--- config.mk ---
export PLATFORM = asap7
export DESIGN_NAME = sec_countdown
export DESIGN_NICKNAME = d
export VERILOG_FILES = /design/src/rtl/sec_countdown.sv
export SDC_FILE = /design/constraint.sdc
export NUM_CORES = 1
export LEC_CHECK = 0
export BUFFER_PORTS_ARGS = -buffer_cell BUFx2_ASAP7_75t_R
export CORE_MARGIN = 1.5
export CORE_UTILIZATION = 45
export CORNER = TC
export CTS_BUF_LIST = BUFx16f_ASAP7_75t_R
export DETAILED_ROUTE_END_ITERATION = 16
export PLACE_DENSITY = 0.75
export SETUP_SLACK_MARGIN = 20.0
export SLEW_MARGIN = 20
export SYNTH_ARGS = -nofsm -noshare
export SYNTH_HDL_FRONTEND = slang
export SYNTH_SLANG_ARGS = --single-unit
export TNS_END_PERCENT = 100
--- constraint.sdc ---
# times in ps, capacitances in fF
create_clock -name clk -period 320 [get_ports clk]
set_clock_uncertainty 15 [all_clocks]
set_input_delay 32 -clock clk [delete_from_list [all_inputs] [get_ports clk]]
set_output_delay 32 -clock clk [all_outputs]
set_load 0.5 [all_outputs]
--- src/rtl/sec_countdown.sv ---
// sec_countdown: 1 Hz edge synchroniser, loadable seconds countdown with done pulse and stall watchdog.
// Optional SEC_COUNTDOWN_BCD_EN adds a registered BCD copy of count on port bcd.
module sec_countdown #(
   parameter int CNT_W   = 8,
   parameter int TIMEOUT = 60000000,
   parameter int TO_W    = 26
) (
   input  logic             clk,
   input  logic             reset,
   input  logic             sq_in,
   input  logic             load,
   input  logic [CNT_W-1:0] load_val,
   input  logic             enable,
   output logic [CNT_W-1:0] count,
   output logic             busy,
   output logic             tick,
   output logic             done,
   output logic             stall
`ifdef SEC_COUNTDOWN_BCD_EN
   ,
   output logic [11:0]      bcd
`endif
);
   localparam logic IDLE = 1'b0;
   localparam logic RUN  = 1'b1;
   localparam logic [TO_W-1:0] TO_MAX = TO_W'(TIMEOUT);
   logic s1, s2, s3, rise, state;
   logic [TO_W-1:0] wd;
   assign rise = s2 & ~s3;
   assign busy = state == RUN;
   always_ff @(posedge clk or posedge reset) begin
      if (reset) begin
         {s3, s2, s1} <= 3'b000;
         tick  <= 1'b0;
         done  <= 1'b0;
         count <= '0;
         state <= IDLE;
      end else begin
         {s3, s2, s1} <= {s2, s1, sq_in};
         tick <= rise;
         done <= 1'b0;
         // a load wins over a coincident tick, which is simply dropped
         if (load) begin
            count <= load_val;
            state <= load_val != '0 ? RUN : IDLE;
            done  <= load_val == '0;
         end else if (state == RUN && tick && enable) begin
            count <= count - CNT_W'(1);
            if (count == CNT_W'(1)) begin
               state <= IDLE;
               done  <= 1'b1;
            end
         end
      end
   end
   always_ff @(posedge clk or posedge reset) begin
      if (reset) begin
         wd    <= '0;
         stall <= 1'b0;
      end else if (tick) begin
         wd    <= '0;
         stall <= 1'b0;
      end else begin
         wd    <= wd == TO_MAX ? wd : wd + TO_W'(1);
         stall <= stall | (wd == TO_MAX);
      end
   end
`ifdef SEC_COUNTDOWN_BCD_EN
   logic [7:0] cv;
   assign cv = 8'(count);
   always_ff @(posedge clk or posedge reset) begin
      if (reset) bcd <= 12'h000;
      else bcd <= {4'(cv / 8'd100), 4'((cv / 8'd10) % 8'd10), 4'(cv % 8'd10)};
   end
`endif
endmodule

======== Yosys cells after proc, flatten, opt, wreduce, memory -nomap -nowiden ========
Cells that the tools add are included.
storage, ports and cells
  bits of input ports ..................... 13
  bits in registers ....................... 41
  output and inout bits ................... 12
operators by class
  reduce and logical (&&, ||, !) cells .... 7
  add/subtract/negate cells ............... 2
  eq/ne operators ......................... 3
  bitwise gates (word level) .............. 3
  multiplexer cells ....................... 12
operators with widths
  operator                                                             number
  26-bit two-way mux                                                   2
  26-bit by 1-bit adder with 26-bit output (second input constant)     1
  26-bit == test (second input constant)                               1
  8-bit two-way mux                                                    2
  8-bit by 1-bit == test with 1-bit output (second input constant)     1
  8-bit zero test                                                      1
  1-bit two-way mux                                                    8
  8-bit nonzero test                                                   1
  8-bit by 1-bit subtractor with 8-bit output (second input constant)  1
  2-bit nonzero test                                                   2
  1-bit logical AND                                                    2
  2-bit != test (second input constant)                                1
  2-bit AND reduction                                                  1
  1-bit bitwise AND                                                    1
  1-bit inverter                                                       1
  1-bit OR                                                             1

======== Logic depth before layout (Yosys ltp) ========
Gate-level depths: netlist (run 1).
  depth after elaboration ................. 4
  mapped depth ............................ 6
  gate-level depth less buffers ........... 4

======== Worst setup path after synthesis (run 1) ========
No wires, ideal clock.
  path kind ............................... register to register
  start ................................... register wd[0]
  end ..................................... register wd[18]
  path slack .............................. 37.9 ps
  library setup time ...................... 24.0 ps
  path buffers ............................ 1
  arrival time ............................ 243.0 ps
  stages on the path, launching flop included .. 6
  clock period less this slack ............ 282.1 ps
  data required time ...................... 281.0 ps
  path through ............................ DFFASRHQNx1 > OR4x2 > OR4x1 > BUFx6f > OR3x1 > AOI21x1
on the way
  word-level cells in the longest chain between the ends .. 3
RTL lines
  what                                      RTL line  source
  from (decl)                               28        logic [TO_W-1:0] wd;
  from (signal assigned)                    64        wd <= wd == TO_MAX ? wd : wd + TO_W'(1);
  26-bit by 1-bit adder with 26-bit output  64
  26-bit two-way mux                        64
  26-bit two-way mux                        60        end else if (tick) begin
Parallel ways exist; a longest one is shown, timed or not. The select of a mux whose other input is x is not followed.
A chain may end at the register's enable or synchronous reset.

======== Worst setup path in the final report (run 1) ========
  start ................................... register wd[2]
  end ..................................... register wd[18]
Same word-level chain as after synthesis.

==> out/qor.txt, run 1 <==
=================================================================================
Status                                                               finished clean
Total number of vias                                                         2164
Layout net count                                                              295
Synth Warn #                                                                    1
DRC violation count after routing                                               0
Layout Cells excl Fill                                                        343
Seq. cell area                                                          15.54 µm²
FMAX                                                                     3448 MHz
Instance count of the mapped netlist                                          207
Final Hold Fails                                                                0
Most numerous cell on the critical path                              OR4x2_ASAP7_75t_R
Global Route Usage Sum                                                     5.549%
Ant. Diodes                                                                     0
Ratio of routed vias to standard cells                                      6.309
Max_cap viols                                                                   0
Pin count of the biggest net entering global routing                           42
Area used by multi-input combinational logic                            13.94 µm²
Shortest clock period the worst path allows after layout                 290.0 ps
Type of destination of the critical path                                flip-flop
Top cells by area in the synthesized netlist                         DFFASRHQNx1_ASAP7_75t_R, OAI21x1_ASAP7_75t_R, AND3x1_ASAP7_75t_R, NAND2x1_ASAP7_75t_R, OR3x1_ASAP7_75t_R
Fin Setup TNS                                                                0 ps
TritonCTS clock tree                                                         done
M2 WL                                                                      205 µm
Number of global-route vias before repair                                    2033
Critical register-to-register path startpoint                        wd[2]$_DFFE_PP0P_
Later-pin clock latency in the skew report                                  40 ps
Critical hold path startpoint                                                load
Number of unique standard cell types used by synthesis                         27
M3 wire length                                                             272 µm
M4 Wirelength                                                               48 µm
Fraction of the mapped netlist area in compound gates                      11.90%
Share of the synthesized area in the top cell type                         49.54%
Net switching share of the total power                                     28.00%
Kind of start point of the critical path                                flip-flop
Kind of critical path                                                     reg2reg
Core area                                                               67.36 µm²
Clock slew seen by the registers of the worst setup and hold paths          11 ps
Total power                                                             0.3484 mW
Combinational family with the most area after synthesis              simple AND/OR/NAND/NOR gates
Number of placed cells counting well taps                                     333
Cts bufs inserted                                                               5
Starting DRC count in detailed routing                                         97
Detailed-route wire length per cell                                      1.577 µm
Number of port buffers                                                         24
Hold/Removal Path Class                                                    in2reg
Boundary Pins                                                                  25
Half-perimeter wire length after placement                               404.7 µm
Number of flip-flops and latches in the synthesized netlist                    41
Ratio of total power to cell area                                     9024 nW/µm²
Post-synthesis area per instance                                       0.1516 µm²
Core Rows                                                                      30
Sequential Power Share                                                      34.8%
Die area                                                                128.8 µm²
Root buffer selected by CTS                                          BUFx16f_ASAP7_75t_R
Static Leakage                                                           26.69 nW
Die height                                                               11.35 µm
# setup viols final                                                             0
Htree depth                                                                     2
Maximum buffer depth of the clock tree                                          2
Util after Layout                                                          57.32%
Highest routing layer actually used                                            M5
IR drop worst, VDD                                                     0.003001 V
Fraction of the yosys area taken by sequential cells                       49.54%
P_sw                                                                   0.09756 mW
Portion of total power attributed to the clock network                      49.5%
Critical path buffer and inverter count                                         0
Final clock period utilization by the worst path                           90.64%
Pin slew with the least headroom to its limit                            120.4 ps
Pre-Repair DR Iteration Count                                                   3
Slowest cell on crit path                                            DFFASRHQNx1_ASAP7_75t_R
CTS Sinks                                                                      41
Simple logic cell fraction of the synthesized area                         27.88%
Layout Area Growth over Synthesis                                          23.05%
Die outline width                                                        11.35 µm
Wire length reported by the detailed router                                541 µm
Worst path cell trace                                                OR4x2 -> OR4x2 -> OR3x1 -> AOI21x1
Cell type contributing the most total cell area after synthesis      DFFASRHQNx1_ASAP7_75t_R
Overflow left after global routing                                              0
Post-Syn Area                                                           31.38 µm²
Family with the most delay on the worst path                         simple AND/OR/NAND/NOR gates
Adder-Cell Fraction of Synth Area                                              0%
Effective utilization at floorplan                                         46.58%
WP data required                                                           325 ps
Hold Slack                                                               2.384 ps
Layout cell share with drive strength beyond 1                             28.62%
Data arrival at the endpoint of the critical path                          295 ps
Max FO, Critical Path                                                          10
Fraction of power consumed by combinational cells                           15.7%
Global-route wire length before repair                                     926 µm
Area share of xor/xnor cells in the synthesized design                     4.600%
Origin of the worst setup path                                       wd[2]$_DFFE_PP0P_
Headroom to the max-slew limit                                             62.37%
Max-slew violation count                                                        0
Unrepaired setup endpoints after global routing                                no
CP peak stage delay                                                         71 ps
Filler cell count in the final layout                                         358
Int Power                                                               0.2508 mW
Antenna-violating nets left                                                     0
Routability congestion estimate                                            0.5532
=================================================================================
-- sequential cells by signal (all words and copies together) (netlist names) --
| register | cells |
|---|---|
| count | 8 |
| s1 | 1 |
| tick | 1 |
| s2 | 1 |
| done | 1 |
| busy | 1 |
| s3 | 1 |
| stall | 1 |
| wd | 26 |
-- power groups by stage --
| stage | combinational, mW | clock, mW | sequential, mW |
|---|---|---|---|
| finish | 0.0546 | 0.172 | 0.121 |
| global placement | 0.0535 | 0 | 0.123 |
| global route | 0.0578 | 0.179 | 0.122 |
| floorplan | 0.0380 | 0 | 0.124 |
| CTS | 0.0546 | 0.174 | 0.121 |
| detailed placement | 0.0540 | 0 | 0.123 |
-- cells in the mapped netlist --
| cell | number |
|---|---|
| OR4x2_ASAP7_75t_R | 2 |
| AND3x2_ASAP7_75t_R | 3 |
| OA21x2_ASAP7_75t_R | 1 |
| OR2x4_ASAP7_75t_R | 1 |
| OR2x2_ASAP7_75t_R | 2 |
| AND2x2_ASAP7_75t_R | 11 |
| AND3x1_ASAP7_75t_R | 16 |
| BUFx2_ASAP7_75t_R | 5 |
| NOR3x1_ASAP7_75t_R | 1 |
| AO21x1_ASAP7_75t_R | 8 |
| XOR2x2_ASAP7_75t_R | 3 |
| OR3x1_ASAP7_75t_R | 13 |
| AND4x1_ASAP7_75t_R | 5 |
| OAI21x1_ASAP7_75t_R | 14 |
| OA211x2_ASAP7_75t_R | 6 |
| TIEHIx1_ASAP7_75t_R | 1 |
| AOI21x1_ASAP7_75t_R | 4 |
| BUFx6f_ASAP7_75t_R | 4 |
| INVx1_ASAP7_75t_R | 21 |
| NAND2x1_ASAP7_75t_R | 14 |
| AND5x1_ASAP7_75t_R | 4 |
| XNOR2x2_ASAP7_75t_R | 6 |
| AO22x1_ASAP7_75t_R | 1 |
| NOR2x1_ASAP7_75t_R | 4 |
| DFFASRHQNx1_ASAP7_75t_R | 41 |
| OR4x1_ASAP7_75t_R | 11 |
| OR5x1_ASAP7_75t_R | 5 |
-- metal layers --
metal	track usage [%]	up-vias
M7	0	-
M6	0	0
M5	1.485	0
M4	2.043	21
M3	10.51	115
M2	13.12	1193
M1	-	835
-- cells by family after synthesis --
group                  Yosys count
AO/OA/AOI/OAI                   34
buffers and inverters           30
XOR/XNOR                         9
other                            1
flip-flops                      41
AND/OR/NAND/NOR                 92
-- placed cells by master, fill, tap and decap left out, types with 8 or more instances in the layout --
master	netlist	final
OAI21x1_ASAP7_75t_R	14	14
AND2x2_ASAP7_75t_R	11	11
DFFASRHQNx1_ASAP7_75t_R	41	41
AND3x1_ASAP7_75t_R	16	16
OR4x1_ASAP7_75t_R	11	10
BUFx2_ASAP7_75t_R	5	26
INVx1_ASAP7_75t_R	21	21
AO21x1_ASAP7_75t_R	8	8
BUFx3_ASAP7_75t_R	0	11
TIEHIx1_ASAP7_75t_R	1	41
OR3x1_ASAP7_75t_R	13	13
NAND2x1_ASAP7_75t_R	14	14
-- layout make-up --
type	count	area share [%]
clock inverters	3	0.5287
well taps	60	4.532
inverters	21	2.379
tie cells	41	4.645
repair buffers	37	7.402
flip-flops and latches	41	40.26
clock buffers	5	4.154
multi-input cells	135	36.10
-- worst reg2reg max path, stage delays in order (launching register included) --
cell	delay, ps
DFFASRHQNx1_ASAP7_75t_R	71
OR4x2_ASAP7_75t_R	66
OR4x2_ASAP7_75t_R	65
OR3x1_ASAP7_75t_R	40
AOI21x1_ASAP7_75t_R	14
-- metrics by stage --
stage | setup slack, ps | area (µm²)
finish | 29.96 | 38.61
global route | 24.42 | 38.61
CTS | 27.43 | 38.59
detailed placement | 25.35 | 36.64
global placement | 29.10 | 36.64
floorplan | 37.95 | 33.13
-- final timing paths --
| kind | end | slack (ps) | depth (start not counted) |
|---|---|---|---|
| max | wd[18]$_DFFE_PP0P_ | 30 | 4 |
| min | done$_DFF_PP0_ | 2 | 2 |
| max reg2reg | wd[18]$_DFFE_PP0P_ | 30 | 4 |
| min reg2reg | s2$_DFF_PP0_ | 32 | 1 |
| max in group asynchronous | wd[6]$_DFFE_PP0P_ | 242 | 3 |
| min in group asynchronous | stall$_DFF_PP0_ | 18 | 3 |
-- timing repair --
item | 4_1_cts | 5_1_grt
hold endpoints to repair | 1 | 0
setup endpoints to repair | 0 | 1
hold buffers | 2 | 0
gates resized for setup | 0 | 1
setup buffers | 0 | 0
Note: power is estimated with default switching activity, not from simulation.
==> inputs of run 2 (changes only) <==
--- a/config.mk
+++ b/config.mk
@@ -13,2 +13,3 @@
 export DETAILED_ROUTE_END_ITERATION = 16
+export MAX_ROUTING_LAYER = M5
 export PLACE_DENSITY = 0.75
==> constraint.sdc (replaced) <==
# times in ps, capacitances in fF
create_clock -name clk -period 320 [get_ports clk]
set_clock_uncertainty 15 [all_clocks]
set_input_delay 16 -clock clk [delete_from_list [all_inputs] [get_ports clk]]
set_output_delay 16 -clock clk [all_outputs]
set_load 0.5 [all_outputs]
==> out/qor.txt, run 2 (same netlist as run 1, synthesis figures left out) <==
=================================================================================
Failing checks                                                        hold timing
Boundary Pins                                                                  25   unchanged
M3 wire length                                                             294 µm   was 272 µm
Pre-Repair DR Iteration Count                                                   6   was 3
Effective utilization at floorplan                                         46.58%   unchanged
Hold/Removal Path Class                                                  in2async   was in2reg
Pin slew with the least headroom to its limit                            130.9 ps   was 120.4 ps
Fin Setup TNS                                                                0 ps   unchanged
Total power                                                             0.3530 mW   was 0.3484 mW
CP peak stage delay                                                         67 ps   was 71 ps
Flip-flop count of the largest register after layout                           26   unchanged
Layout cell share with drive strength beyond 1                             32.89%   was 28.62%
Kind of critical path                                                     reg2reg   unchanged
Kind of start point of the critical path                                flip-flop   unchanged
Layout net count                                                              313   was 295
IR drop worst, VDD                                                     0.003252 V   was 0.003001 V
Instance area after placement                                           37.22 µm²   was 36.64 µm²
Pin count of the biggest net entering global routing                           42   unchanged
Routability congestion estimate                                            0.5529   was 0.5532
Status                                                               finished, violations left   was finished clean
Final Hold Fails                                                                8   was 0
Max FO, Critical Path                                                           7   was 10
TritonCTS clock tree                                                         done   unchanged
Die height                                                               11.35 µm   unchanged
Core Rows                                                                      30   unchanged
Antenna-violating nets left                                                     0   unchanged
Highest routing layer actually used                                            M5   unchanged
Area used by multi-input combinational logic                            13.94 µm²   unchanged
Core area                                                               67.36 µm²   unchanged
M4 Wirelength                                                               38 µm   was 48 µm
Cts bufs inserted                                                               5   unchanged
Worst path cell trace                                                OR5x1 -> OR4x1 -> BUFx6f -> OAI21x1 -> AND3x2   was OR4x2 -> OR4x2 -> OR3x1 -> AOI21x1
Finished layout cell area                                               40.11 µm²   was 38.61 µm²
Wire length reported by the detailed router                                572 µm   was 541 µm
Biggest register                                                               wd   unchanged
Max_cap viols                                                                   0   unchanged
Unrepaired setup endpoints after global routing                                no   unchanged
Overflow left after global routing                                              0   unchanged
Ratio of routed vias to standard cells                                      6.407   was 6.309
Detailed-route wire length per cell                                      1.584 µm   was 1.577 µm
Capture instance of the worst register-to-register path              wd[25]$_DFFE_PP0P_   was wd[18]$_DFFE_PP0P_
Family with the most delay on the worst path                         simple AND/OR/NAND/NOR gates   unchanged
WP data required                                                           329 ps   was 325 ps
Root buffer selected by CTS                                          BUFx16f_ASAP7_75t_R   unchanged
Layout Area Growth over Synthesis                                          27.84%   was 23.05%
Number of global-route vias before repair                                    2183   was 2033
Number of port buffers                                                         24   unchanged
Starting DRC count in detailed routing                                         70   was 97
Global Route Usage Sum                                                     7.707%   was 5.549%
Maximum buffer depth of the clock tree                                          2   unchanged
Final clock period utilization by the worst path                           90.78%   was 90.64%
Seq. cell area                                                          15.54 µm²   unchanged
Filler cell count in the final layout                                         338   was 358
Later-pin clock latency in the skew report                                  41 ps   was 40 ps
Global-route wire length before repair                                     988 µm   was 926 µm
# setup viols final                                                             0   unchanged
Static Leakage                                                           29.30 nW   was 26.69 nW
Ratio of total power to cell area                                     8802 nW/µm²   was 9024 nW/µm²
Die outline width                                                        11.35 µm   unchanged
Critical register-to-register path startpoint                        wd[14]$_DFFE_PP0P_   was wd[2]$_DFFE_PP0P_
Shortest clock period the worst path allows after layout                 290.5 ps   was 290.0 ps
CTS Sinks                                                                      41   unchanged
Total number of vias                                                         2313   was 2164
Headroom to the max-slew limit                                             59.08%   was 62.37%
Type of destination of the critical path                                flip-flop   unchanged
Slowest cell on crit path                                            OR4x1_ASAP7_75t_R   was DFFASRHQNx1_ASAP7_75t_R
FMAX                                                                     3442 MHz   was 3448 MHz
Data arrival at the endpoint of the critical path                          299 ps   was 295 ps
Die area                                                                128.8 µm²   unchanged
DRC violation count after routing                                               0   unchanged
Biggest registers after layout                                       wd x26, count x8   unchanged
Critical path buffer and inverter count                                         1   was 0
Number of cell instances on the worst register-to-register path                 5   was 4
Setup slack of the most critical reg-to-reg path                            30 ps   about the same
Hold Slack                                                              -2.339 ps   was 2.384 ps
Max-slew violation count                                                        0   unchanged
Clock slew seen by the registers of the worst setup and hold paths          11 ps   about the same
Half-perimeter wire length after placement                               418.7 µm   was 404.7 µm
Ant. Diodes                                                                     0   unchanged
M2 WL                                                                      216 µm   was 205 µm
Htree depth                                                                     2   unchanged
Commonest cells after routing, fill and taps aside                   DFFASRHQNx1_ASAP7_75t_R, TIEHIx1_ASAP7_75t_R, BUFx2_ASAP7_75t_R, INVx1_ASAP7_75t_R, BUFx3_ASAP7_75t_R   was DFFASRHQNx1_ASAP7_75t_R, TIEHIx1_ASAP7_75t_R, BUFx2_ASAP7_75t_R, INVx1_ASAP7_75t_R, AND3x1_ASAP7_75t_R
=================================================================================
[run 2: area by class of cell]
class | count | area share, %
clock inverters | 3 | 0.5089
flip-flops and latches | 41 | 38.75
tie cells | 41 | 4.471
inverters | 21 | 2.290
clock buffers | 5 | 3.999
repair buffers | 55 | 10.87
well taps | 60 | 4.362
multi-input cells | 135 | 34.75
[run 2: metrics by stage]
step / cells / setup WS (ps) / util, % / hold WS [ps]
global placement: 339 / 22.11 / 55.26 / 6.390
global route: 361 / 21.86 / 59.55 / 0.8041
finish: 361 / 29.51 / 59.55 / -2.339
detailed placement: 339 / 16.91 / 55.26 / 6.511
CTS: 358 / 23.16 / 59.16 / 0.06026
floorplan: 247 / 37.95 / - / -9.376
[run 2: repair_timing]
item,4_1_cts,5_1_grt
pin swaps,0,1
endpoints found under the setup margin,1,2
setup buffers,0,3
hold buffers,11,0
endpoints found under the hold margin,9,0
gates resized for setup,1,0
cloned,0,0
[run 2: power by group]
part,switching [mW],internal [mW]
Sequential,0.00877,0.111
Clock,0.0612,0.111
Combinational,0.0288,0.0321
Total,0.0987,0.254
[run 2: how the worst max path moves through the flow]
stage | cells past startpoint | from | to | slack (ps)
floorplan | 5 | wd[0]$_DFFE_PP0P_ | wd[18]$_DFFE_PP0P_ | 38
global placement | 4 | wd[3]$_DFFE_PP0P_ | wd[18]$_DFFE_PP0P_ | 22
detailed placement | 4 | wd[3]$_DFFE_PP0P_ | wd[18]$_DFFE_PP0P_ | 17
CTS | 4 | wd[3]$_DFFE_PP0P_ | wd[18]$_DFFE_PP0P_ | 23
global route | 5 | wd[14]$_DFFE_PP0P_ | wd[25]$_DFFE_PP0P_ | 22
finish | 5 | wd[14]$_DFFE_PP0P_ | wd[25]$_DFFE_PP0P_ | 30
[run 2: metal layers]
layer	vias up	global-route usage [%]
M1	871	-
M2	1303	13.18
M3	120	11.90
M4	19	1.596
M5	0	2.178
M6	0	-
M7	-	-
[run 2: worst register-to-register path, delay by kind of cell (launching register included)]
family	cells	stage delay [ps]
flops	1	59
simple gates	3	154
compound gates	1	12
buf+inv	1	34
==> inputs of run 3 (changes only) <==
Settings changed: CORE_UTILIZATION 45 to 38, PLACE_DENSITY 0.75 to 0.67.
==> out/qor.txt, run 3 (same netlist as run 1, synthesis figures left out) <==
=================================================================================
Net switching share of the total power                                     27.13%   was 27.97%
Number of global-route vias before repair                                    2106   was 2183
Instance area after placement                                           36.99 µm²   was 37.22 µm²
Clock slew seen by the registers of the worst setup and hold paths          11 ps   about the same
FMAX                                                                     3475 MHz   was 3442 MHz
P_sw                                                                   0.09385 mW   was 0.09875 mW
Critical path buffer and inverter count                                         0   was 1
Critical register-to-register path startpoint                        wd[14]$_DFFE_PP0P_   unchanged
Layout Area Growth over Synthesis                                          26.21%   was 27.84%
Kind of start point of the critical path                                flip-flop   unchanged
Final Hold Fails                                                                1   was 8
Total power                                                             0.3459 mW   was 0.3530 mW
Effective utilization at floorplan                                         38.82%   was 46.58%
Type of destination of the critical path                                flip-flop   unchanged
Kind of critical path                                                     reg2reg   unchanged
Static Leakage                                                           27.63 nW   was 29.30 nW
Detailed-route wire length per cell                                      1.550 µm   was 1.584 µm
Unrepaired setup endpoints after global routing                                no   unchanged
Final clock period utilization by the worst path                           89.92%   was 90.78%
Starting DRC count in detailed routing                                         90   was 70
Number of port buffers                                                         24   unchanged
WP data required                                                           325 ps   was 329 ps
Max_cap viols                                                                   0   unchanged
Layout net count                                                              307   was 313
Fin Setup TNS                                                                0 ps   unchanged
Antenna-violating nets left                                                     0   unchanged
Pin count of the biggest net entering global routing                           42   unchanged
M2 WL                                                                      219 µm   was 216 µm
Finished layout cell area                                               39.60 µm²   was 40.11 µm²
M4 Wirelength                                                               40 µm   was 38 µm
M3 wire length                                                             266 µm   was 294 µm
Failing checks                                                        hold timing   unchanged
Die area                                                                146.1 µm²   was 128.8 µm²
Routability congestion estimate                                            0.5425   was 0.5529
Layout cell share with drive strength beyond 1                             31.29%   was 32.89%
Global-route wire length before repair                                     937 µm   was 988 µm
Die outline width                                                        12.09 µm   was 11.35 µm
Cts bufs inserted                                                               5   unchanged
DRC violation count after routing                                               0   unchanged
Slowest cell on crit path                                            OR4x2_ASAP7_75t_R   was OR4x1_ASAP7_75t_R
Highest routing layer actually used                                            M5   unchanged
Ratio of total power to cell area                                     8734 nW/µm²   was 8802 nW/µm²
Later-pin clock latency in the skew report                                  41 ps   about the same
TritonCTS clock tree                                                         done   unchanged
Filler cell count in the final layout                                         422   was 338
Worst path cell trace                                                OR5x1 -> OR4x2 -> OR3x1 -> AOI21x1   was OR5x1 -> OR4x1 -> BUFx6f -> OAI21x1 -> AND3x2
Core Rows                                                                      33   was 30
Family with the most delay on the worst path                         simple AND/OR/NAND/NOR gates   unchanged
Sequential Power Share                                                      34.8%   was 34.0%
Max-slew violation count                                                        0   unchanged
Root buffer selected by CTS                                          BUFx16f_ASAP7_75t_R   unchanged
Shortest clock period the worst path allows after layout                 287.8 ps   was 290.5 ps
CP peak stage delay                                                         69 ps   was 67 ps
Htree depth                                                                     2   unchanged
Fraction of power consumed by combinational cells                           17.2%   about the same
Portion of total power attributed to the clock network                      48.0%   was 48.8%
Status                                                               finished, violations left   unchanged
Flip-flop count of the largest register after layout                           26   unchanged
# setup viols final                                                             0   unchanged
Boundary Pins                                                                  25   unchanged
Int Power                                                               0.2520 mW   was 0.2543 mW
Die height                                                               12.09 µm   was 11.35 µm
Origin of the worst setup path                                       wd[14]$_DFFE_PP0P_   unchanged
Pin slew with the least headroom to its limit                            131.1 ps   was 130.9 ps
Capture instance of the worst register-to-register path              wd[22]$_DFFE_PP0P_   was wd[25]$_DFFE_PP0P_
Setup slack of the most critical reg-to-reg path                            32 ps   was 30 ps
Wire length reported by the detailed router                                558 µm   was 572 µm
Overflow left after global routing                                              0   unchanged
Half-perimeter wire length after placement                               399.8 µm   was 418.7 µm
IR drop worst, VDD                                                     0.002571 V   was 0.003252 V
Ant. Diodes                                                                     0   unchanged
CTS Sinks                                                                      41   unchanged
Maximum buffer depth of the clock tree                                          2   unchanged
Commonest cells after routing, fill and taps aside                   DFFASRHQNx1_ASAP7_75t_R, TIEHIx1_ASAP7_75t_R, BUFx2_ASAP7_75t_R, INVx1_ASAP7_75t_R, AND3x1_ASAP7_75t_R   was DFFASRHQNx1_ASAP7_75t_R, TIEHIx1_ASAP7_75t_R, BUFx2_ASAP7_75t_R, INVx1_ASAP7_75t_R, BUFx3_ASAP7_75t_R
Ratio of routed vias to standard cells                                      6.197   was 6.407
Data arrival at the endpoint of the critical path                          292 ps   was 299 ps
Biggest register                                                               wd   unchanged
Number of cell instances on the worst register-to-register path                 4   was 5
Hold/Removal Path Class                                                  in2async   unchanged
Core area                                                               80.83 µm²   was 67.36 µm²
Max FO, Critical Path                                                          12   was 7
Headroom to the max-slew limit                                             59.04%   was 59.08%
Biggest registers after layout                                       wd x26, count x8   unchanged
Total number of vias                                                         2231   was 2313
Global Route Usage Sum                                                     6.237%   was 7.707%
Hold Slack                                                             -0.2238 ps   was -2.339 ps
Pre-Repair DR Iteration Count                                                   6   unchanged
=================================================================================
## run 3: power by group through the flow
stage          combinational, mW  clock (mW)  sequential, mW
2_1_floorplan             0.0380           0           0.124
3_3_place_gp              0.0568           0           0.122
3_5_place_dp              0.0569           0           0.122
4_1_cts                   0.0594       0.169           0.120
5_1_grt                   0.0628       0.175           0.121
6_report                  0.0595       0.166           0.120
## run 3: how the worst max path moves through the flow
| stage | slack, ps | endpoint | depth (start not counted) |
|---|---|---|---|
| detailed placement | 19 | wd[22]$_DFFE_PP0P_ | 4 |
| global route | 24 | wd[22]$_DFFE_PP0P_ | 4 |
| global placement | 22 | wd[22]$_DFFE_PP0P_ | 4 |
| floorplan | 38 | wd[18]$_DFFE_PP0P_ | 5 |
| CTS | 22 | wd[22]$_DFFE_PP0P_ | 4 |
| finish | 32 | wd[22]$_DFFE_PP0P_ | 4 |
## run 3: area by class of cell
cell class	count	area, µm²	share of cell area, %
Timing Repair Buffer	49	3.762	9.499
Sequential cell	41	15.54	39.25
Clock buffer	5	1.604	4.050
Inverter	21	0.9185	2.320
Multi-Input combinational cell	135	13.95	35.24
Tap cell	66	1.925	4.860
Tie cell	41	1.793	4.529
Clock inverter	2	0.1021	0.2577
## run 3: what timing repair did
action,4_1_cts,5_1_grt
setup buffers,0,0
hold endpoints to repair,9,1
gates resized for setup,0,2
endpoints found under the setup margin,0,4
hold buffers,11,1
## run 3: worst register-to-register path, stage by stage (launching register included)
cell	delay [ps]
DFFASRHQNx1_ASAP7_75t_R	66
OR5x1_ASAP7_75t_R	58
OR4x2_ASAP7_75t_R	69
OR3x1_ASAP7_75t_R	45
AOI21x1_ASAP7_75t_R	14
## run 3: layer usage
layer  vias up  global-route usage (%)
M2        1228                   10.72
M5           0                   2.187
M4          30                   1.640
M6           0                       -
M7           -                       -
M3         115                   8.990
M1         858                       -
## run 3: through the flow
step / util [%] / std cells / worst slack (ps)
after floorplan: - / 247 / 37.95
after global placement: 45.76 / 341 / 21.64
after detailed placement: 45.76 / 341 / 19.48
after CTS: 48.86 / 359 / 21.89
after global routing: 48.99 / 360 / 24.30
final: 48.99 / 360 / 32.25
